<file path="config.mk">
export PLATFORM = ihp-sg13g2
export DESIGN_NAME = countdown_timer
export DESIGN_NICKNAME = d
export VERILOG_FILES = /design/src/rtl/alarm_pkg.sv /design/src/rtl/countdown_timer_prescaler.sv /design/src/rtl/countdown_timer.sv
export SDC_FILE = /design/constraint.sdc
export NUM_CORES = 1
export LEC_CHECK = 0
export ABC_AREA = 0
export BUFFER_PORTS_ARGS = -buffer_cell sg13g2_buf_4
export CELL_PAD_IN_SITES_DETAIL_PLACEMENT = 1
export CELL_PAD_IN_SITES_GLOBAL_PLACEMENT = 1
export CORE_MARGIN = 24
export CORE_UTILIZATION = 48
export DETAILED_ROUTE_END_ITERATION = 10
export GPL_TIMING_DRIVEN = 1
export PLACE_DENSITY = 0.84
export SETUP_SLACK_MARGIN = 0.4
export SYNTH_ARGS = -nofsm -noshare
export SYNTH_HDL_FRONTEND = slang
export SYNTH_SLANG_ARGS = --single-unit
</file>
<file path="constraint.sdc">
create_clock -name clock -period 1.3 [get_ports clock]
set_input_delay 0.325 -clock clock [delete_from_list [all_inputs] [get_ports clock]]
set_output_delay 0.325 -clock clock [all_outputs]
set_load 0.05 [all_outputs]
</file>
<file path="src/rtl/alarm_pkg.sv">
// Shared definitions for the car-alarm datapath: timer state encodings and
// interval selector codes consumed by time_parameters.
package alarm_pkg;

    typedef enum logic [1:0] {
        TMR_IDLE  = 2'b00,
        TMR_COUNT = 2'b01,
        TMR_DONE  = 2'b10,
        TMR_BAD   = 2'b11
    } tmr_state_t;

    typedef enum logic [1:0] {
        T_ARM_DELAY       = 2'b00,
        T_DRIVER_DELAY    = 2'b01,
        T_PASSENGER_DELAY = 2'b10,
        T_ALARM_ON        = 2'b11
    } interval_sel_t;

endpackage

</file>
<file path="src/rtl/countdown_timer_prescaler.sv">
// Free-running one-second prescaler with synchronous clear; derives the
// 1 Hz / 0.5 Hz enables and the 2 s blink level.
module one_hz_prescaler #(
    parameter int CYCLES_PER_SEC = 50_000_000
) (
    input  logic clock,
    input  logic reset,
    input  logic clear,
    output logic tick,
    output logic one_hz_enable,
    output logic half_hz_enable,
    output logic blink
);

    localparam int CNT_W = (CYCLES_PER_SEC > 1) ? $clog2(CYCLES_PER_SEC) : 1;
    localparam logic [CNT_W-1:0] TERM = CNT_W'(CYCLES_PER_SEC - 1);

    logic [CNT_W-1:0] count;
    logic             phase;

    assign tick = (count == TERM);

    // A clear restarts the whole second, so the enables and blink realign too.
    always_ff @(posedge clock or negedge reset) begin
        if (!reset) begin
            count          <= '0;
            phase          <= 1'b0;
            one_hz_enable  <= 1'b0;
            half_hz_enable <= 1'b0;
            blink          <= 1'b0;
        end else if (clear) begin
            count          <= '0;
            phase          <= 1'b0;
            one_hz_enable  <= 1'b0;
            half_hz_enable <= 1'b0;
            blink          <= 1'b0;
        end else begin
            count          <= tick ? '0 : count + 1'b1;
            one_hz_enable  <= tick;
            half_hz_enable <= tick & phase;
            if (tick) begin
                phase <= ~phase;
                blink <= ~blink;
            end
        end
    end

endmodule

</file>
<file path="src/rtl/countdown_timer.sv">
// Seconds countdown for the alarm/disarm FSMs; expired holds while the
// requester keeps start_timer high.
//
// state     | meaning
// TMR_IDLE  | no countdown owned, remaining = 0
// TMR_COUNT | counting down, busy = 1
// TMR_DONE  | interval elapsed, expired = 1 until start_timer drops
module countdown_timer
    import alarm_pkg::*;
#(
    parameter int CYCLES_PER_SEC = 50_000_000,
    parameter int VALUE_W        = 4
) (
    input  logic               clock,
    input  logic               reset,
    input  logic [VALUE_W-1:0] value,
    input  logic               start_timer,
    output logic               expired,
    output logic               busy,
    output logic [VALUE_W-1:0] remaining,
    output logic               one_hz_enable,
    output logic               half_hz_enable,
    output logic               blink
);

    tmr_state_t         state, state_nxt;
    logic [VALUE_W-1:0] rem_nxt;
    logic               start_d;
    logic               start_edge;
    logic               tick;

    assign start_edge = start_timer & ~start_d;

    one_hz_prescaler #(
        .CYCLES_PER_SEC(CYCLES_PER_SEC)
    ) u_prescaler (
        .clock         (clock),
        .reset         (reset),
        .clear         (start_edge),
        .tick          (tick),
        .one_hz_enable (one_hz_enable),
        .half_hz_enable(half_hz_enable),
        .blink         (blink)
    );

    always_ff @(posedge clock or negedge reset) begin
        if (!reset) begin
            state     <= TMR_IDLE;
            remaining <= '0;
            start_d   <= 1'b0;
        end else begin
            state     <= state_nxt;
            remaining <= rem_nxt;
            start_d   <= start_timer;
        end
    end

    always_comb begin
        state_nxt = state;
        rem_nxt   = remaining;
        case (state)
            TMR_IDLE, TMR_DONE: begin
                if (start_edge) begin
                    if (value != '0) begin
                        state_nxt = TMR_COUNT;
                        rem_nxt   = value;
                    end else begin
                        state_nxt = TMR_DONE;
                        rem_nxt   = '0;
                    end
                end else if (!start_timer) begin
                    state_nxt = TMR_IDLE;
                    rem_nxt   = '0;
                end
            end
            TMR_COUNT: begin
                // Abort, then restart, then tick.
                if (!start_timer) begin
                    state_nxt = TMR_IDLE;
                    rem_nxt   = '0;
                end else if (start_edge) begin
                    if (value != '0) begin
                        rem_nxt = value;
                    end else begin
                        state_nxt = TMR_DONE;
                        rem_nxt   = '0;
                    end
                end else if (tick) begin
                    if (remaining <= VALUE_W'(1)) begin
                        state_nxt = TMR_DONE;
                        rem_nxt   = '0;
                    end else begin
                        rem_nxt = remaining - 1'b1;
                    end
                end
            end
            default: begin
                state_nxt = TMR_IDLE;
                rem_nxt   = '0;
            end
        endcase
    end

    assign busy    = (state == TMR_COUNT);
    assign expired = (state == TMR_DONE);

endmodule

</file>
<file path="ihp-sg13g2_excerpts/config.mk">
# Some lines of ihp-sg13g2/config.mk
# The design's config.mk overrides what is set with ?=.
export DONT_USE_CELLS += \
sg13g2_lgcp_1 \
sg13g2_sighold \
sg13g2_slgcp_1 \
sg13g2_dfrbp_2
export IO_PLACER_V ?= Metal2
export IO_PLACER_H ?= Metal3
export MIN_ROUTING_LAYER    ?= Metal2
export MAX_ROUTING_LAYER    ?= Metal5
</file>
<file path="ihp-sg13g2_excerpts/tech.lef">
# Some lines of ihp-sg13g2/lef/sg13g2_tech.lef
LAYER Metal2
  TYPE ROUTING ;
  DIRECTION VERTICAL ;
  PITCH 0.48 ;
  WIDTH 0.20 ;
END Metal2
LAYER Metal3
  TYPE ROUTING ;
  DIRECTION HORIZONTAL ;
  PITCH 0.42 ;
  WIDTH 0.20 ;
END Metal3
LAYER Metal4
  TYPE ROUTING ;
  DIRECTION VERTICAL ;
  PITCH 0.48 ;
  WIDTH 0.20 ;
END Metal4
LAYER Metal5
  TYPE ROUTING ;
  DIRECTION HORIZONTAL ;
  PITCH 0.42 ;
  WIDTH 0.20 ;
END Metal5
# Some lines of ihp-sg13g2/lef/sg13g2_stdcell.lef
SITE CoreSite
  CLASS CORE ;
  SIZE 0.48 BY 3.78 ;
END CoreSite
</file>
<file path="ihp-sg13g2_excerpts/setRC.tcl">
# Some lines of ihp-sg13g2/setRC.tcl
# Resistance in kohm and capacitance in pF, per um of wire. Final timing uses extracted values instead.
set_layer_rc -layer Metal2 -resistance 2.53519E-03 -capacitance 1.69121E-04
set_layer_rc -layer Metal3 -resistance 1.54329E-03 -capacitance 1.82832E-04
set_layer_rc -layer Metal4 -resistance 6.31424E-04 -capacitance 1.66454E-04
set_layer_rc -layer Metal5 -resistance 6.84051E-04 -capacitance 8.57431E-05
set_wire_rc -signal -resistance 2.07259E-03 -capacitance 1.73072E-04
set_wire_rc -clock -resistance 2.48603E-03 -capacitance 1.44812E-04
</file>
<file path="ihp-sg13g2_excerpts/cells.lib">
/* Parts of the Liberty data used for synthesis and timing (excerpt, values as in the source).
   Cells: for some kinds of gate, the type with the most instances after synthesis of run 1. It also
   covers part of the worst setup path after synthesis of run 1. Some of that path's arcs have their
   delay table, with only the index points near the path's slews and loads. Further tables are
   examples, with their first few index points only. Everything else is left out. */
/* ihp-sg13g2/lib/sg13g2_stdcell_typ_1p20V_25C.lib */
library (sg13g2_stdcell_typ_1p20V_25C) {
  delay_model : table_lookup;
  capacitive_load_unit (1,pf);
  leakage_power_unit : "1pW";
  time_unit : "1ns";
  voltage_unit : "1V";
  nom_temperature : 25;
  nom_voltage : 1.2;
  operating_conditions (sg13g2_stdcell_typ_1p20V_25C) {
    process : 1;
    temperature : 25;
    voltage : 1.2;
  }
  lu_table_template (TIMING_DELAY_7x7ds1) {
    variable_1 : input_net_transition;
    variable_2 : total_output_net_capacitance;
  }
  power_lut_template (passive_POWER_7x1ds1) {
    variable_1 : input_transition_time;
  }
  cell (sg13g2_dfrbpq_1) {
    area : 48.9888;
    cell_leakage_power : 510.516;
    pin (Q) {
      direction : "output";
      function : "IQ";
      timing () {
        related_pin : "CLK";
        timing_sense : non_unate;
        timing_type : rising_edge;
        cell_rise (TIMING_DELAY_7x7ds1) {
          index_1 ("0.0186, 0.0966, 0.174");
          index_2 ("0.001, 0.0234, 0.039");
          values ( \
            "0.156312, 0.221556, 0.264872", \
            "0.193883, 0.259702, 0.303134", \
            "0.219552, 0.28525, 0.328671" \
          );
        }
      }
    }
    pin (CLK) {
      direction : "input";
      capacitance : 0.00276968;
      internal_power () {
        rise_power (passive_POWER_7x1ds1) {
          index_1 ("0.0186, 0.0966, 0.174");
          values ( \
            "0.0110468, 0.0106605, 0.0106869" \
          );
        }
      }
    }
    pin (D) {
      direction : "input";
      capacitance : 0.00141962;
    }
    pin (RESET_B) {
      direction : "input";
      capacitance : 0.00508666;
    }
    ff (IQ,IQN) {
      clear : "RESET_B'";
      clocked_on : "CLK";
      next_state : "D";
    }
  }
  cell (sg13g2_nand4_1) {
    area : 10.8864;
    pin (Y) {
      direction : "output";
      function : "!(A*B*C*D)";
      timing () {
        related_pin : "A";
        timing_sense : negative_unate;
        timing_type : combinational;
        cell_fall (TIMING_DELAY_7x7ds1) {
          index_1 ("0.0186, 0.0966, 0.174");
          index_2 ("0.001, 0.0234");
          values ( \
            "0.0571422, 0.23621", \
            "0.0832838, 0.269501", \
            "0.101703, 0.302745" \
          );
        }
      }
      timing () {
        related_pin : "D";
        timing_sense : negative_unate;
        timing_type : combinational;
        cell_fall (TIMING_DELAY_7x7ds1) {
          index_1 ("0.0966, 0.174, 0.3294, 0.6408");
          index_2 ("0.001, 0.0234");
          values ( \
            "0.108794, 0.289985", \
            "0.1265, 0.313436", \
            "0.15249, 0.354015", \
            "0.187634, 0.422377" \
          );
        }
      }
    }
    pin (A) {
      direction : "input";
      capacitance : 0.00287103;
    }
    pin (B) {
      direction : "input";
      capacitance : 0.00301034;
    }
    pin (C) {
      direction : "input";
      capacitance : 0.00302907;
    }
    pin (D) {
      direction : "input";
      capacitance : 0.00299934;
    }
  }
  cell (sg13g2_nor2_1) {
    area : 7.2576;
    cell_leakage_power : 82.9235;
    pin (Y) {
      direction : "output";
      function : "!(A+B)";
    }
    pin (A) {
      direction : "input";
      capacitance : 0.00304068;
    }
    pin (B) {
      direction : "input";
      capacitance : 0.00291906;
    }
  }
  cell (sg13g2_nor2b_1) {
    area : 9.072;
    pin (Y) {
      direction : "output";
      function : "!(A+!B_N)";
      timing () {
        related_pin : "B_N";
        timing_sense : positive_unate;
        timing_type : combinational;
        cell_rise (TIMING_DELAY_7x7ds1) {
          index_1 ("0.0186, 0.0966");
          index_2 ("0.001, 0.0234");
          values ( \
            "0.0718906, 0.203199", \
            "0.105429, 0.236985" \
          );
        }
      }
    }
    pin (A) {
      direction : "input";
      capacitance : 0.00292348;
    }
    pin (B_N) {
      direction : "input";
      capacitance : 0.00226593;
    }
  }
  cell (sg13g2_nor4_2) {
    area : 21.7728;
    pin (Y) {
      direction : "output";
      function : "!(A+B+C+D)";
      timing () {
        related_pin : "B";
        timing_sense : negative_unate;
        timing_type : combinational;
        cell_rise (TIMING_DELAY_7x7ds1) {
          index_1 ("0.0966, 0.174, 0.3294, 0.6408");
          index_2 ("0.001, 0.0468");
          values ( \
            "0.131772, 0.407908", \
            "0.148284, 0.429142", \
            "0.171035, 0.469407", \
            "0.198486, 0.541047" \
          );
        }
      }
    }
    pin (A) {
      direction : "input";
      capacitance : 0.00575888;
    }
    pin (B) {
      direction : "input";
      capacitance : 0.00571716;
    }
    pin (C) {
      direction : "input";
      capacitance : 0.00567206;
    }
    pin (D) {
      direction : "input";
      capacitance : 0.00553397;
    }
  }
  cell (sg13g2_xnor2_1) {
    area : 14.5152;
    pin (Y) {
      direction : "output";
      function : "!(A^B)";
      timing () {
        related_pin : "B";
        timing_sense : non_unate;
        timing_type : combinational;
        cell_rise (TIMING_DELAY_7x7ds1) {
          index_1 ("0.0966, 0.174");
          index_2 ("0.001, 0.0234, 0.039");
          values ( \
            "0.0754391, 0.216223, 0.306536", \
            "0.0931871, 0.250497, 0.341779" \
          );
        }
      }
    }
    pin (A) {
      direction : "input";
      capacitance : 0.00562179;
    }
    pin (B) {
      direction : "input";
      capacitance : 0.00508831;
    }
  }
  cell (sg13g2_xor2_1) {
    area : 14.5152;
    cell_leakage_power : 184.817;
    pin (X) {
      direction : "output";
      function : "(A^B)";
    }
    pin (A) {
      direction : "input";
      capacitance : 0.00574527;
    }
    pin (B) {
      direction : "input";
      capacitance : 0.00513561;
    }
  }
}
</file>
After elaboration in Yosys (flattened, before gate mapping). Cells that the tools add are included.

$add $sub $neg: 2. $mul: 0. Divide/modulo/power cells: 0. $lt $le $gt $ge: 1. Equal/unequal tests: 7. Shift operators: 0. Muxes and demuxes: 25. Bitwise gates (word level): 5. Reduce and logical (&&, ||, !) cells: 6.

Operator list (number): $mux 26 (2); $mux 4 (7); $add 26x1->26 const B (1); $eq 26x26->1 const B (1); $mux 2 (8); $ne 4x2->1 const B (2); $pmux 4 s2 (1); $mux 1 (6); $le 4x1->1 const B (1); $ne 4x4->1 const B (1); $pmux 2 s2 (1); $reduce_and 4->1 (1); $reduce_bool 4->1 (1); $sub 4x1->4 const B (1); $ne 3x3->1 const B (1); $not 1->1 (3); $and 1x1->1 (2); $eq 2x1->1 const B (1); $eq 2x2->1 const B (1); $logic_not 2->1 (1); $reduce_and 2->1 (1); $reduce_bool 2->1 (1); $reduce_or 2->1 (1).

Flip-flop bits (word level): 37. Bits in latches: 0. Memory bits (writable): 0. Memory bits (read-only): 0. Bits of input ports: 7. Output and inout port bits: 9. Logic and storage cells: 54. Memories kept: 0.

Longest topological paths before layout. Gate-level depths: netlist of run 1.

Depth after elaboration: 6. Mapped depth: 7. Gate-level depth less buffers: 5.

Hierarchy. A second synthesis of run 1 with hierarchy kept.

Cell total of the unflattened synthesis: 190. Area, all modules: 3338.4 µm².

By module, submodules not included: one_hz_prescaler (instances 1, cells an instance 140, area each 2583.7 µm², seq. area each 1469.7 µm²); countdown_timer (instances 1, cells an instance 50, area each 754.7 µm², seq. area each 342.9 µm²).

Worst setup path after synthesis of run 1. No wires, ideal clock.

Path kind: reg-to-reg. Start: register u_prescaler.count[0]. End: register u_prescaler.count[17]. Library setup time: 0.120 ns. Arrival: 1.112 ns. Required time: 1.180 ns. Slack: 0.068 ns. Stages on the path, launching flop included: 6. Buffers on the path: 0. Period minus slack after synthesis: 1.232 ns. Path through: dfrbpq_1 nand4_1 nor4_2 nand4_1 xnor2_1 nor2b_1.

Word-level cells in the longest chain between the ends: 3. Elaborated cells on any way between the ends: 4. Those cells by class: 1 x add/sub; 1 x eq/ne; 2 x mux.

Ends and longest elaborated chain: start: declaration (RTL line countdown_timer_prescaler.sv:18) `logic [CNT_W-1:0] count;`; start signal: assignment (RTL line countdown_timer_prescaler.sv:38) `count <= tick ? '0 : count + 1'b1;`; $add 26x1->26 or $eq 26x26->1 (tied branches) (RTL line countdown_timer_prescaler.sv:38, countdown_timer_prescaler.sv:21); $mux 26 * (RTL line countdown_timer_prescaler.sv:38); $mux 26 * (RTL line countdown_timer_prescaler.sv:31) `end else if (clear) begin`.

Every way passes the cells marked *; elsewhere a longest branch is shown, timed or not. A chain may end at the register's enable or synchronous reset.

Worst setup path after layout of run 1.
Start: register u_prescaler.count[2]. End: register u_prescaler.count[22].

The elaborated chain is that of the path after synthesis.

Use of the excerpt's cells after synthesis of run 1.
Instances and area: dfrbpq_1 (number 37, area 1812.6 µm²); nor2_1 (number 31, area 225.0 µm²); xor2_1 (number 18, area 261.3 µm²); nand4_1 (number 10, area 108.9 µm²); xnor2_1 (number 7, area 101.6 µm²); nor2b_1 (number 5, area 45.4 µm²); nor4_2 (number 2, area 43.5 µm²); types not in the excerpt (22) (number 85, area 830.8 µm²); total (number 195, area 3429.1 µm²).

Worst setup path after synthesis of run 1, arc by arc. No wires, ideal clock.

Path kind: reg-to-reg. Clock arrival at the launching flip-flop: 0.0000 ns.

Arc by arc: dfrbpq_1 (arc CLK to Q, edge in and out rise to rise, input slew 0.0000 ns, load 0.0174 pF, arc delay 0.1951 ns, output arrival 0.1951 ns); nand4_1 (arc A to Y, edge in and out rise to fall, input slew 0.0802 ns, load 0.0197 pF, arc delay 0.2317 ns, output arrival 0.4268 ns); nor4_2 (arc B to Y, edge in and out fall to rise, input slew 0.2470 ns, load 0.0268 pF, arc delay 0.3221 ns, output arrival 0.7489 ns); nand4_1 (arc D to Y, edge in and out rise to fall, input slew 0.2920 ns, load 0.0051 pF, arc delay 0.1822 ns, output arrival 0.9311 ns); xnor2_1 (arc B to Y, edge in and out fall to rise, input slew 0.1102 ns, load 0.0023 pF, arc delay 0.0869 ns, output arrival 1.0180 ns); nor2b_1 (arc B_N to Y, edge in and out rise to rise, input slew 0.0648 ns, load 0.0014 pF, arc delay 0.0941 ns, output arrival 1.1121 ns).

Arrival: 1.1121 ns. Required time: 1.1801 ns. Slack: 0.0680 ns.

==> run summary, run 1 <==
• **worst skew pair latency** 0.23 ns
• **number of tap cells inserted** 0
• **ANT nets after route** 0
• **Max Freq** 736 MHz
• **total standard cell area after synthesis** 3430 um2
• **Initial Utilization** 51.1%
• **estimated wirelength of the detail-placed design** 5180 um
• **top cell type by total area after synthesis** sg13g2_dfrbpq_1
• **buffer depth of the longest clock path** 2
• **largest net degree at the start of global routing** 9
• **Relative slew margins** 89.8%
• **wire length of the first global-routing pass** 13600 um
• **Layout area overhead** 38.4%
• **most used flip-flop cell after synthesis** sg13g2_dfrbpq_1
• **sinks on the clock net** 37
• **Floorplan Core Area** 6710 um2
• **worst slew pin tran** 0.257 ns
• **placed cell areas** 3770 um2
• **Die Ht** 133 um
• **number of max-fanout violations in the final report** 0
• **synth cell count leaders** sg13g2_dfrbpq_1, sg13g2_nor2_1, sg13g2_xor2_1
• **row count** 21
• **Synth area leaders** sg13g2_dfrbpq_1, sg13g2_xor2_1, sg13g2_nor2_1, sg13g2_nand4_1, sg13g2_nand2_1
• **Synth warnings** 1
• **fin area** 4750 um2
• **routability congestion estimate from global placement** 0.460
• **worst setup margin** -0.0592 ns
• **clock tree from TritonCTS** built
• **minimum period implied by the final worst setup slack** 1.36 ns
• **count of endpoints failing setup in the final report** 21
• **via count** 2014
• **max-slew violation count** 0
• **Final Skew** 0.0118 ns
• **count of port buffers added during placement** 15
• **run status** finished with violations
• **final-layout fill cell count** 422
• **Setup crit end kind** register
• **detailed-route wire length** 10400 um
• **final count of hold timing violations** 0
• **CTS HTree Levels** 3
• **clock slew at the register clock pins of the worst setup and hold paths** 0.04 ns
• **class of the most critical hold timing path** in2reg
• **root buffer cell** sg13g2_buf_4
• **number of placed instances, taps included** 225
• **cell with the most instances after synthesis** sg13g2_dfrbpq_1
• **Overall Global Routing Usage** 7.00%
• **Worst Setup Path Type** reg2reg
• **violations in the final reports** negative setup slack
• **layout net count** 302
• **die area** 17600 um2
• **Residual DRC** 0
• **nets in the synthesized netlist** 202
• **CP arrival** 1.47 ns
• **pwr/cell area** 548 nW/um2
• **Sum Neg Setup Slack** -0.856 ns
• **Metal4 Routed Length** 1000 um
• **Max Fanout on Critical Path** 6
• **post-route non-filler standard cell count** 300
• **io pins** 16
• **routed length per instance** 34.6 um
• **CTS Buf Count** 9
• **iteration count of the initial detailed-routing pass** 4
• **Synth Instances** 195
• **share of the cycle needed by the critical path after routing** 105%
• **post-synthesis area per instance** 17.6 um2
• **share of final-layout standard cells stronger than drive strength 1** 34.7%
• **setup repair after global routing missed its margin** true
• **routed length on Metal3** 3610 um
• **maximum ir drop on the vdd rail** 5850 uV
• **die width** 133 um
• **category of the worst setup path launch point** register
• **count of unique library cells instantiated by Yosys** 29
• **number of register bits inferred by synthesis** 37
• **DR iter-0 viols** 269
• **area share of the leading cell type in the synthesized netlist** 52.9%
• **detail-routed via count per cell** 6.71
• **leftover overflow at the end of global routing** 0
• **required time of the critical path** 1.41 ns
• **initial antenna violation count** 0
• **Inserted Diodes** 0
• **vias in the first global route** 1877
• **sequential area share after synthesis** 52.9%
• **Pleak** 121 nW
• **sum of routed wire segments on Metal2** 5760 um
• **MaxCap Viol Count** 0
-- worst max-delay path, cell delays in order, from the launching register on --
cell	delay, ns
sg13g2_dfrbpq_2	0.21
sg13g2_nand4_1	0.16
sg13g2_buf_2	0.15
sg13g2_nor3_2	0.12
sg13g2_buf_1	0.10
sg13g2_and3_2	0.18
sg13g2_or2_1	0.17
sg13g2_buf_8	0.12
sg13g2_nor2_1	0.04
-- power breakdown --
group / switching, W / internal (W) / total, W
clock network: 0.000303 / 0.000296 / 0.000598
logic: 0.000167 / 0.000169 / 0.000336
registers: 0.0000431 / 0.00162 / 0.00167
-- cells by family after synthesis --
kind of cell              Yosys count  synth area share [%]
AOI/OAI and AO/OA                  22                  7.19
xor gates and xnor gates           25                  10.6
and+or+nand+nor                    99                  26.2
DFF                                37                  52.9
muxes                               1                 0.529
buffers and inverters              11                  2.59
-- layout by cell type (no fill, tap or decap) --
cell and instances:
sg13g2_a21o_1 5, sg13g2_a21oi_1 2, sg13g2_a21oi_2 2, sg13g2_a221oi_1 4, sg13g2_a22oi_1 4, sg13g2_and2_1 6
sg13g2_and3_2 2, sg13g2_buf_1 59, sg13g2_buf_2 14, sg13g2_buf_4 19, sg13g2_buf_8 16, sg13g2_dfrbpq_1 11
sg13g2_dfrbpq_2 26, sg13g2_inv_1 7, sg13g2_inv_2 1, sg13g2_mux2_1 1, sg13g2_nand2_1 11, sg13g2_nand2_2 3
sg13g2_nand2b_1 2, sg13g2_nand3_1 9, sg13g2_nand3b_1 4, sg13g2_nand4_1 10, sg13g2_nor2_1 20, sg13g2_nor2_2 12
sg13g2_nor2b_1 1, sg13g2_nor2b_2 4, sg13g2_nor3_1 3, sg13g2_nor3_2 1, sg13g2_nor4_2 4, sg13g2_o21ai_1 5
sg13g2_or2_1 4, sg13g2_or3_1 2, sg13g2_or4_1 1, sg13g2_xnor2_1 7, sg13g2_xor2_1 18
-- through the flow --
step	utilization, %	power (W)	setup slack (ns)	hold slack, ns
after global routing	70.8	0.00269	-0.128	0.181
after floorplan	-	0.00178	0.0973	0.260
after global placement	56.2	0.00185	0.0384	0.268
after CTS	66.0	0.00249	0.132	0.199
after detailed placement	56.2	0.00187	-0.0318	0.305
final	70.8	0.00260	-0.0592	0.205
-- per-layer routing --
layer,global-route usage [%],share of wire (%),up-vias
Metal1,-,-,908
Metal2,20.6,56,982
Metal3,8.68,35,122
Metal4,0.157,9.7,2
Metal5,0,0.067,-
-- area by class of cell --
cell class                      count  area (um2)  area share [%]
Sequential cell                    37        1860            39.2
Multi-Input combinational cell    147        1630            34.4
Timing Repair Buffer               95        1050            22.1
Clock buffer                       13         160            3.36
Inverter                            5        29.0           0.612
Clock inverter                      3        16.3           0.344
-- flip-flops by register name, summed over array words and instances (netlist names) --
| register | count |
|---|---|
| remaining | 4 |
| start_d | 1 |
| state | 2 |
| u_prescaler.blink | 1 |
| u_prescaler.count | 26 |
| u_prescaler.half_hz_enable | 1 |
| u_prescaler.one_hz_enable | 1 |
| u_prescaler.phase | 1 |
-- worst paths after layout --
kind | startpoint | endpoint | slack [ns] | cells after the start
setup / recovery | u_prescaler.count[2] | u_prescaler.count[22] | -0.06 | 8
hold / removal | start_timer | start_d | 0.20 | 1
setup reg to reg | u_prescaler.count[2] | u_prescaler.count[22] | -0.06 | 8
hold reg to reg | u_prescaler.phase | u_prescaler.half_hz_enable | 0.33 | 1
max in group asynchronous | reset | u_prescaler.count[8] | 0.69 | 2
min in group asynchronous | reset | u_prescaler.count[19] | 0.31 | 1
-- what timing repair did --
action	4_1_cts	5_1_grt
setup buffers	36	23
setup endpoints to repair	43	44
pin swaps	27	22
resized for setup	48	32
hold buffers	0	0
No activity file was read; power rests on OpenSTA's default activity.
==> run 2: changes to the inputs <==
--- a/config.mk
+++ b/config.mk
@@ -10,11 +10,10 @@
 export CELL_PAD_IN_SITES_DETAIL_PLACEMENT = 1
 export CELL_PAD_IN_SITES_GLOBAL_PLACEMENT = 1
 export CORE_MARGIN = 24
-export CORE_UTILIZATION = 48
+export CORE_UTILIZATION = 43
 export DETAILED_ROUTE_END_ITERATION = 10
 export GPL_TIMING_DRIVEN = 1
-export PLACE_DENSITY = 0.84
-export SETUP_SLACK_MARGIN = 0.4
+export PLACE_DENSITY = 0.79
 export SYNTH_ARGS = -nofsm -noshare
 export SYNTH_HDL_FRONTEND = slang
 export SYNTH_SLANG_ARGS = --single-unit
==> constraint.sdc (replaced) <==
create_clock -name clock -period 1.19 [get_ports clock]
set_input_delay 0.2975 -clock clock [delete_from_list [all_inputs] [get_ports clock]]
set_output_delay 0.2975 -clock clock [all_outputs]
set_load 0.05 [all_outputs]
==> run 2 against run 1 <==
  * The flow still finishes with violations (negative setup slack)
  * Total power fell by 0.12%
  * Largest power group unchanged
  * Register-to-register slack improved by 0.02 ns
  * Worst setup slack improved by 0.024 ns
  * Cell count fell by 8.0%
  * Utilization fell by 12 points
  * Via count fell by 18%
  * Clock power fell by 4.3%
  * Non-clock buffer count fell by 20
==> run summary, run 2 (synthesis gave the netlist of run 1 again) <==
• **Residual DRC** 0
• **CP arrival** 1.33 ns
• **max-slew violation count** 0
• **most used cells in the layout excluding fill and tap cells** sg13g2_buf_1, sg13g2_dfrbpq_1, sg13g2_buf_4, sg13g2_nor2_1, sg13g2_xor2_1
• **Sum Neg Setup Slack** -0.0459 ns
• **sum of routed wire segments on Metal2** 4310 um
• **maximum ir drop on the vdd rail** 5480 uV
• **final cell utilization of the core** 58.4%
• **clock tree from TritonCTS** built
• **iteration count of the initial detailed-routing pass** 4
• **run status** finished with violations
• **final count of hold timing violations** 0
• **worst setup margin** -0.0355 ns
• **category of the worst setup path launch point** register
• **initial antenna violation count** 0
• **Final Skew** 0.00229 ns
• **sinks on the clock net** 37
• **worst skew pair latency** 0.22 ns
• **Floorplan Core Area** 7420 um2
• **Metal4 Routed Length** 69 um
• **Initial Utilization** 46.2%
• **Setup crit end kind** register
• **io pins** 16
• **CTS Buf Count** 9
• **Relative slew margins** 88.7%
• **DR iter-0 viols** 112
• **largest net degree at the start of global routing** 9
• **row count** 22
• **share of the cycle needed by the critical path after routing** 103%
• **Pleak** 187 nW
• **Inserted Diodes** 0
• **die area** 18900 um2
• **final-layout fill cell count** 501
• **estimated wirelength of the detail-placed design** 5360 um
• **buffer depth of the longest clock path** 2
• **layout net count** 282
• **Overall Global Routing Usage** 5.12%
• **Top Layer Used** Metal4
• **leftover overflow at the end of global routing** 0
• **Layout area overhead** 26.5%
• **count of endpoints failing setup in the final report** 3
• **routed length on Metal3** 2720 um
• **worst slew pin tran** 0.283 ns
• **via count** 1651
• **root buffer cell** sg13g2_buf_4
• **minimum period implied by the final worst setup slack** 1.23 ns
• **ANT nets after route** 0
• **Hold Buf Count CTS** 0
• **number of tap cells inserted** 0
• **Max Fanout on Critical Path** 4
• **Die Ht** 137 um
• **detail-routed via count per cell** 5.98
• **setup repair after global routing missed its margin** true
• **die width** 137 um
• **share of final-layout standard cells stronger than drive strength 1** 23.2%
• **violations in the final reports** negative setup slack
• **routed length per instance** 25.7 um
• **wire length of the first global-routing pass** 11100 um
• **detailed-route wire length** 7100 um
• **register with the most flip-flops** u_prescaler.count
• **most common library cell in the layout ignoring fill and taps** sg13g2_buf_1
• **required time of the critical path** 1.29 ns
• **CTS HTree Levels** 3
• **Worst Setup Path Type** reg2reg
• **MaxCap Viol Count** 0
• **clock slew at the register clock pins of the worst setup and hold paths** 0.04 ns
• **pwr/cell area** 599 nW/um2
• **number of max-fanout violations in the final report** 0
• **class of the most critical hold timing path** in2reg
• **Max Freq** 816 MHz
• **vias in the first global route** 1781
• **count of port buffers added during placement** 15
• **routability congestion estimate from global placement** 0.498
• **top flop regs** u_prescaler.count x26, remaining x4, state x2
• **number of flip-flops in the largest register** 26
run 2: cell count changes in the layout (fill, tap and decap cells not counted), moves of 8 or more:
cell	previous run	this run
sg13g2_buf_4	19	27
sg13g2_buf_1	59	43
sg13g2_dfrbpq_2	26	6
sg13g2_buf_8	16	3
sg13g2_dfrbpq_1	11	31
run 2: power breakdown:
| group | internal (W) | switching [W] |
|---|---|---|
| Combinational | 0.0000983 | 0.000125 |
| Clock | 0.000284 | 0.000288 |
| Sequential | 0.00177 | 0.0000357 |
run 2: worst max-delay path, stage by stage (launching register included):
cell and delay [ns]:
sg13g2_dfrbpq_1 0.23, sg13g2_nand4_1 0.20, sg13g2_nor4_2 0.22, sg13g2_nand3_1 0.14, sg13g2_buf_1 0.09, sg13g2_or3_1 0.15
sg13g2_a21oi_2 0.07
run 2: per-layer routing:
| metal | global-route usage (%) | vias up |
|---|---|---|
| Metal5 | 0 | - |
| Metal4 | 0 | 0 |
| Metal3 | 7.16 | 18 |
| Metal2 | 14.2 | 770 |
| Metal1 | - | 863 |
run 2: metrics by stage:
| stage | total power [W] | area (um2) | worst slack (ns) | instances | hold WS [ns] |
|---|---|---|---|---|---|
| floorplan | 0.00194 | 3440 | -0.0247 | 195 | 0.261 |
| global placement | 0.00203 | 3960 | 0.0168 | 248 | 0.270 |
| detailed placement | 0.00204 | 3960 | -0.0545 | 248 | 0.282 |
| CTS | 0.00261 | 4150 | -0.0166 | 265 | 0.174 |
| global route | 0.00269 | 4340 | -0.120 | 276 | 0.157 |
| finish | 0.00260 | 4340 | -0.0355 | 276 | 0.187 |
run 2: final timing paths:
path / cells after the start / end / slack (ns) / from
max: 6 / u_prescaler.count[23] / -0.04 / u_prescaler.count[14]
min: 1 / start_d / 0.19 / start_timer
max reg2reg: 6 / u_prescaler.count[23] / -0.04 / u_prescaler.count[14]
min reg2reg: 1 / u_prescaler.half_hz_enable / 0.29 / u_prescaler.phase
max in group asynchronous: 3 / u_prescaler.count[20] / 0.58 / reset
min in group asynchronous: 1 / remaining[2] / 0.28 / reset
run 2: what timing repair did:
| action | CTS | global route |
|---|---|---|
| endpoints found under the setup margin | 13 | 29 |
| resized for setup | 4 | 22 |
| pin swaps | 10 | 23 |
| setup buffers | 5 | 11 |
run 2: area by class of cell:
class	instances	area, um2	share of cell area [%]
repair buffers	75	744	17.2
multi-input cells	147	1590	36.8
clock buffers	9	131	3.01
flip-flops and latches	37	1820	42.1
clock inverters	3	16.3	0.377
inverters	5	27.2	0.628
==> run 3: changes to the inputs <==
--- a/config.mk
+++ b/config.mk
@@ -13,7 +13,8 @@
 export CORE_UTILIZATION = 43
 export DETAILED_ROUTE_END_ITERATION = 10
 export GPL_TIMING_DRIVEN = 1
-export PLACE_DENSITY = 0.79
+export PLACE_DENSITY = 0.8
 export SYNTH_ARGS = -nofsm -noshare
 export SYNTH_HDL_FRONTEND = slang
+export SYNTH_HIERARCHICAL = 1
 export SYNTH_SLANG_ARGS = --single-unit
==> run 3 against run 2 <==
  * Design area up 0.38%
  * Die area down 1.7%
  * The flow still finishes with violations (negative setup slack)
  * Largest cell class unchanged
  * Sequential power about the same
  * Count of clock-buffer cells in the layout up 3
  * Clock skew up 0.0036 ns
  * Sequential share of layout area down 0.074 points
  * Hold slack worse by 0.0021 ns
  * First-iteration DRC count up 12%
==> run summary, run 3 <==
• **share of final-layout standard cells stronger than drive strength 1** 21.2%
• **count of endpoints failing setup in the final report** 20
• **Hold Buf Count CTS** 0
• **top cell type by total area after synthesis** sg13g2_dfrbpq_1
• **worst setup margin** -0.257 ns
• **vias in the first global route** 1795
• **estimated wirelength of the detail-placed design** 5230 um
• **number of placed instances, taps included** 258
• **Overall Global Routing Usage** 5.78%
• **setup slack of the most critical reg-to-reg path** -0.26 ns
• **MaxCap Viol Count** 0
• **Worst Hold Launch** start_timer
• **layout net count** 296
• **most used flip-flop cell after synthesis** sg13g2_dfrbpq_1
• **sinks on the clock net** 37
• **Max Freq** 691 MHz
• **routability congestion estimate from global placement** 0.457
• **Setup crit end kind** register
• **Synth warnings** 4
• **share of the cycle needed by the critical path after routing** 122%
• **iteration count of the initial detailed-routing pass** 4
• **multiplexer fraction of the synthesized cell area** 0%
• **area share of the leading cell type in the synthesized netlist** 54.3%
• **minimum period implied by the final worst setup slack** 1.45 ns
• **number of flip-flops in the largest register** 26
• **Min-Delay Endpoint** start_d
• **run status** finished with violations
• **XOR/XNOR share of the synthesized area** 10.9%
• **worst skew pair latency** 0.23 ns
• **register with the most flip-flops** u_prescaler/count
• **wire length of the first global-routing pass** 11800 um
• **Register-to-Register Path Depth** 9
• **violations in the final reports** negative setup slack
• **post-synthesis area per instance** 17.6 um2
• **clock tree from TritonCTS** built
• **overall power after layout** 0.00262 W
• **synthesized-area fraction occupied by ao, oa, aoi and oai cells** 4.62%
• **count of port buffers added during placement** 15
• **max-slew violation count** 0
• **buffer depth of the longest clock path** 2
• **pwr/cell area** 602 nW/um2
• **ANT nets after route** 0
• **cell depth of the worst min-delay path** 1
• **routed length per instance** 25.9 um
• **main combinational cell family by area after synthesis** simple AND/OR/NAND/NOR gates
• **clock slew at the register clock pins of the worst setup and hold paths** 0.04 ns
• **leftover overflow at the end of global routing** 0
• **setup repair after global routing missed its margin** true
• **cell with the most instances after synthesis** sg13g2_dfrbpq_1
• **category of the worst setup path launch point** register
• **Sum Neg Setup Slack** -2.64 ns
• **most common library cell in the layout ignoring fill and taps** sg13g2_buf_1
• **number of tap cells inserted** 0
• **io pins** 16
• **Pleak** 172 nW
• **top flop regs** u_prescaler/count x26, remaining x4, state x2
• **count of unique library cells instantiated by Yosys** 28
• **DR iter-0 viols** 125
• **CP arrival** 1.55 ns
• **final cell utilization of the core** 59.6%
• **Final Skew** 0.00591 ns
• **die width** 136 um
• **Initial Utilization** 45.7%
• **final count of hold timing violations** 0
• **Synth area leaders** sg13g2_dfrbpq_1, sg13g2_nor2_1, sg13g2_xor2_1, sg13g2_xnor2_1, sg13g2_nand4_1
• **post-route non-filler standard cell count** 293
• **Floorplan Core Area** 7300 um2
• **Relative slew margins** 90.3%
• **most used cells in the layout excluding fill and tap cells** sg13g2_buf_1, sg13g2_nor2_1, sg13g2_dfrbpq_1, sg13g2_buf_4, sg13g2_xor2_1
• **synth cell count leaders** sg13g2_dfrbpq_1, sg13g2_nor2_1, sg13g2_xor2_1
• **sequential area share after synthesis** 54.3%
• **Crit Reg-Reg Startpoint** u_prescaler/count[22]
• **Worst Setup Path Type** reg2reg
• **class of the most critical hold timing path** in2reg
• **simple-gate portion of the synthesized area** 27.7%
• **FF-to-FF End** remaining[2]
• **required time of the critical path** 1.30 ns
• **worst slew pin tran** 0.242 ns
• **initial antenna violation count** 0
• **Residual DRC** 0
• **maximum ir drop on the vdd rail** 8670 uV
• **Synth Instances** 190
• **detail-routed via count per cell** 6.04
• **Layout area overhead** 30.4%
• **nets in the synthesized netlist** 197
• **largest net degree at the start of global routing** 9
• **Max Fanout on Critical Path** 4
• **number of register bits inferred by synthesis** 37
• **via count** 1770
• **row count** 22
• **detailed-route wire length** 7590 um
• **root buffer cell** sg13g2_buf_4
• **Inserted Diodes** 0
• **Die Ht** 136 um
• **total standard cell area after synthesis** 3340 um2
• **die area** 18500 um2
• **number of max-fanout violations in the final report** 0
• **CTS Buf Count** 9
• **CTS HTree Levels** 3
run 3: cell families after synthesis:
group           after synthesis
simple gates                 99
flops                        37
xor+xnor                     25
compound gates               16
buf+inv                      13
run 3: layout make-up:
class / count / area (um2)
Clock buffer: 12 / 152
Clock inverter: 3 / 16.3
Fill cell: 503 / 2950
Inverter: 8 / 45.4
Multi-Input combinational cell: 140 / 1480
Sequential cell: 37 / 1830
Timing Repair Buffer: 93 / 827
run 3: worst max-delay path, cell delays in order, from the launching register on:
cell	delay (ns)
sg13g2_dfrbpq_1	0.19
sg13g2_nand3_1	0.13
sg13g2_or4_1	0.22
sg13g2_or4_1	0.22
sg13g2_inv_2	0.06
sg13g2_nand3b_1	0.12
sg13g2_buf_1	0.10
sg13g2_or2_1	0.13
sg13g2_a21oi_2	0.08
sg13g2_nand2b_1	0.08
run 3: per-stage QoR:
step           setup slack, ns  hold WS (ns)  area [um2]
2_1_floorplan           -0.106         0.261        3340
3_3_place_gp           -0.0961         0.276        3950
3_5_place_dp            -0.203         0.281        3950
4_1_cts                 -0.146         0.176        4260
5_1_grt                 -0.335         0.168        4350
6_report                -0.257         0.185        4350
run 3: power by group:
part | switching (W) | total (W) | internal, W
clock | 0.000310 | 0.000623 | 0.000313
combinational | 0.000119 | 0.000206 | 0.0000873
sequential | 0.0000285 | 0.00179 | 0.00176
run 3: timing repair:
| action | 4_1_cts | 5_1_grt |
|---|---|---|
| endpoints found under the setup margin | 24 | 26 |
| setup buffers | 12 | 12 |
| resized for setup | 13 | 14 |
| pin swaps | 21 | 22 |
| hold endpoints to repair | 0 | 0 |
run 3: worst max-delay path by stage:
stage                                     start               endpoint  slack (ns)  cells past startpoint
after floorplan            u_prescaler/count[0]           remaining[2]       -0.11                      8
after global placement    u_prescaler/count[10]           remaining[0]        -0.1                      8
after detailed placement   u_prescaler/count[3]  u_prescaler/count[23]       -0.20                      6
after CTS                  u_prescaler/count[7]  u_prescaler/count[24]       -0.15                      9
after global routing      u_prescaler/count[22]           remaining[2]       -0.33                      9
final                     u_prescaler/count[22]           remaining[2]       -0.26                      9
run 3: layer usage:
metal	vias up	GRT usage [%]	routed length, um
Metal1	884	-	-
Metal2	844	15.9	4420
Metal3	42	8.02	2870
Metal4	0	0.101	301
Metal5	-	0	0
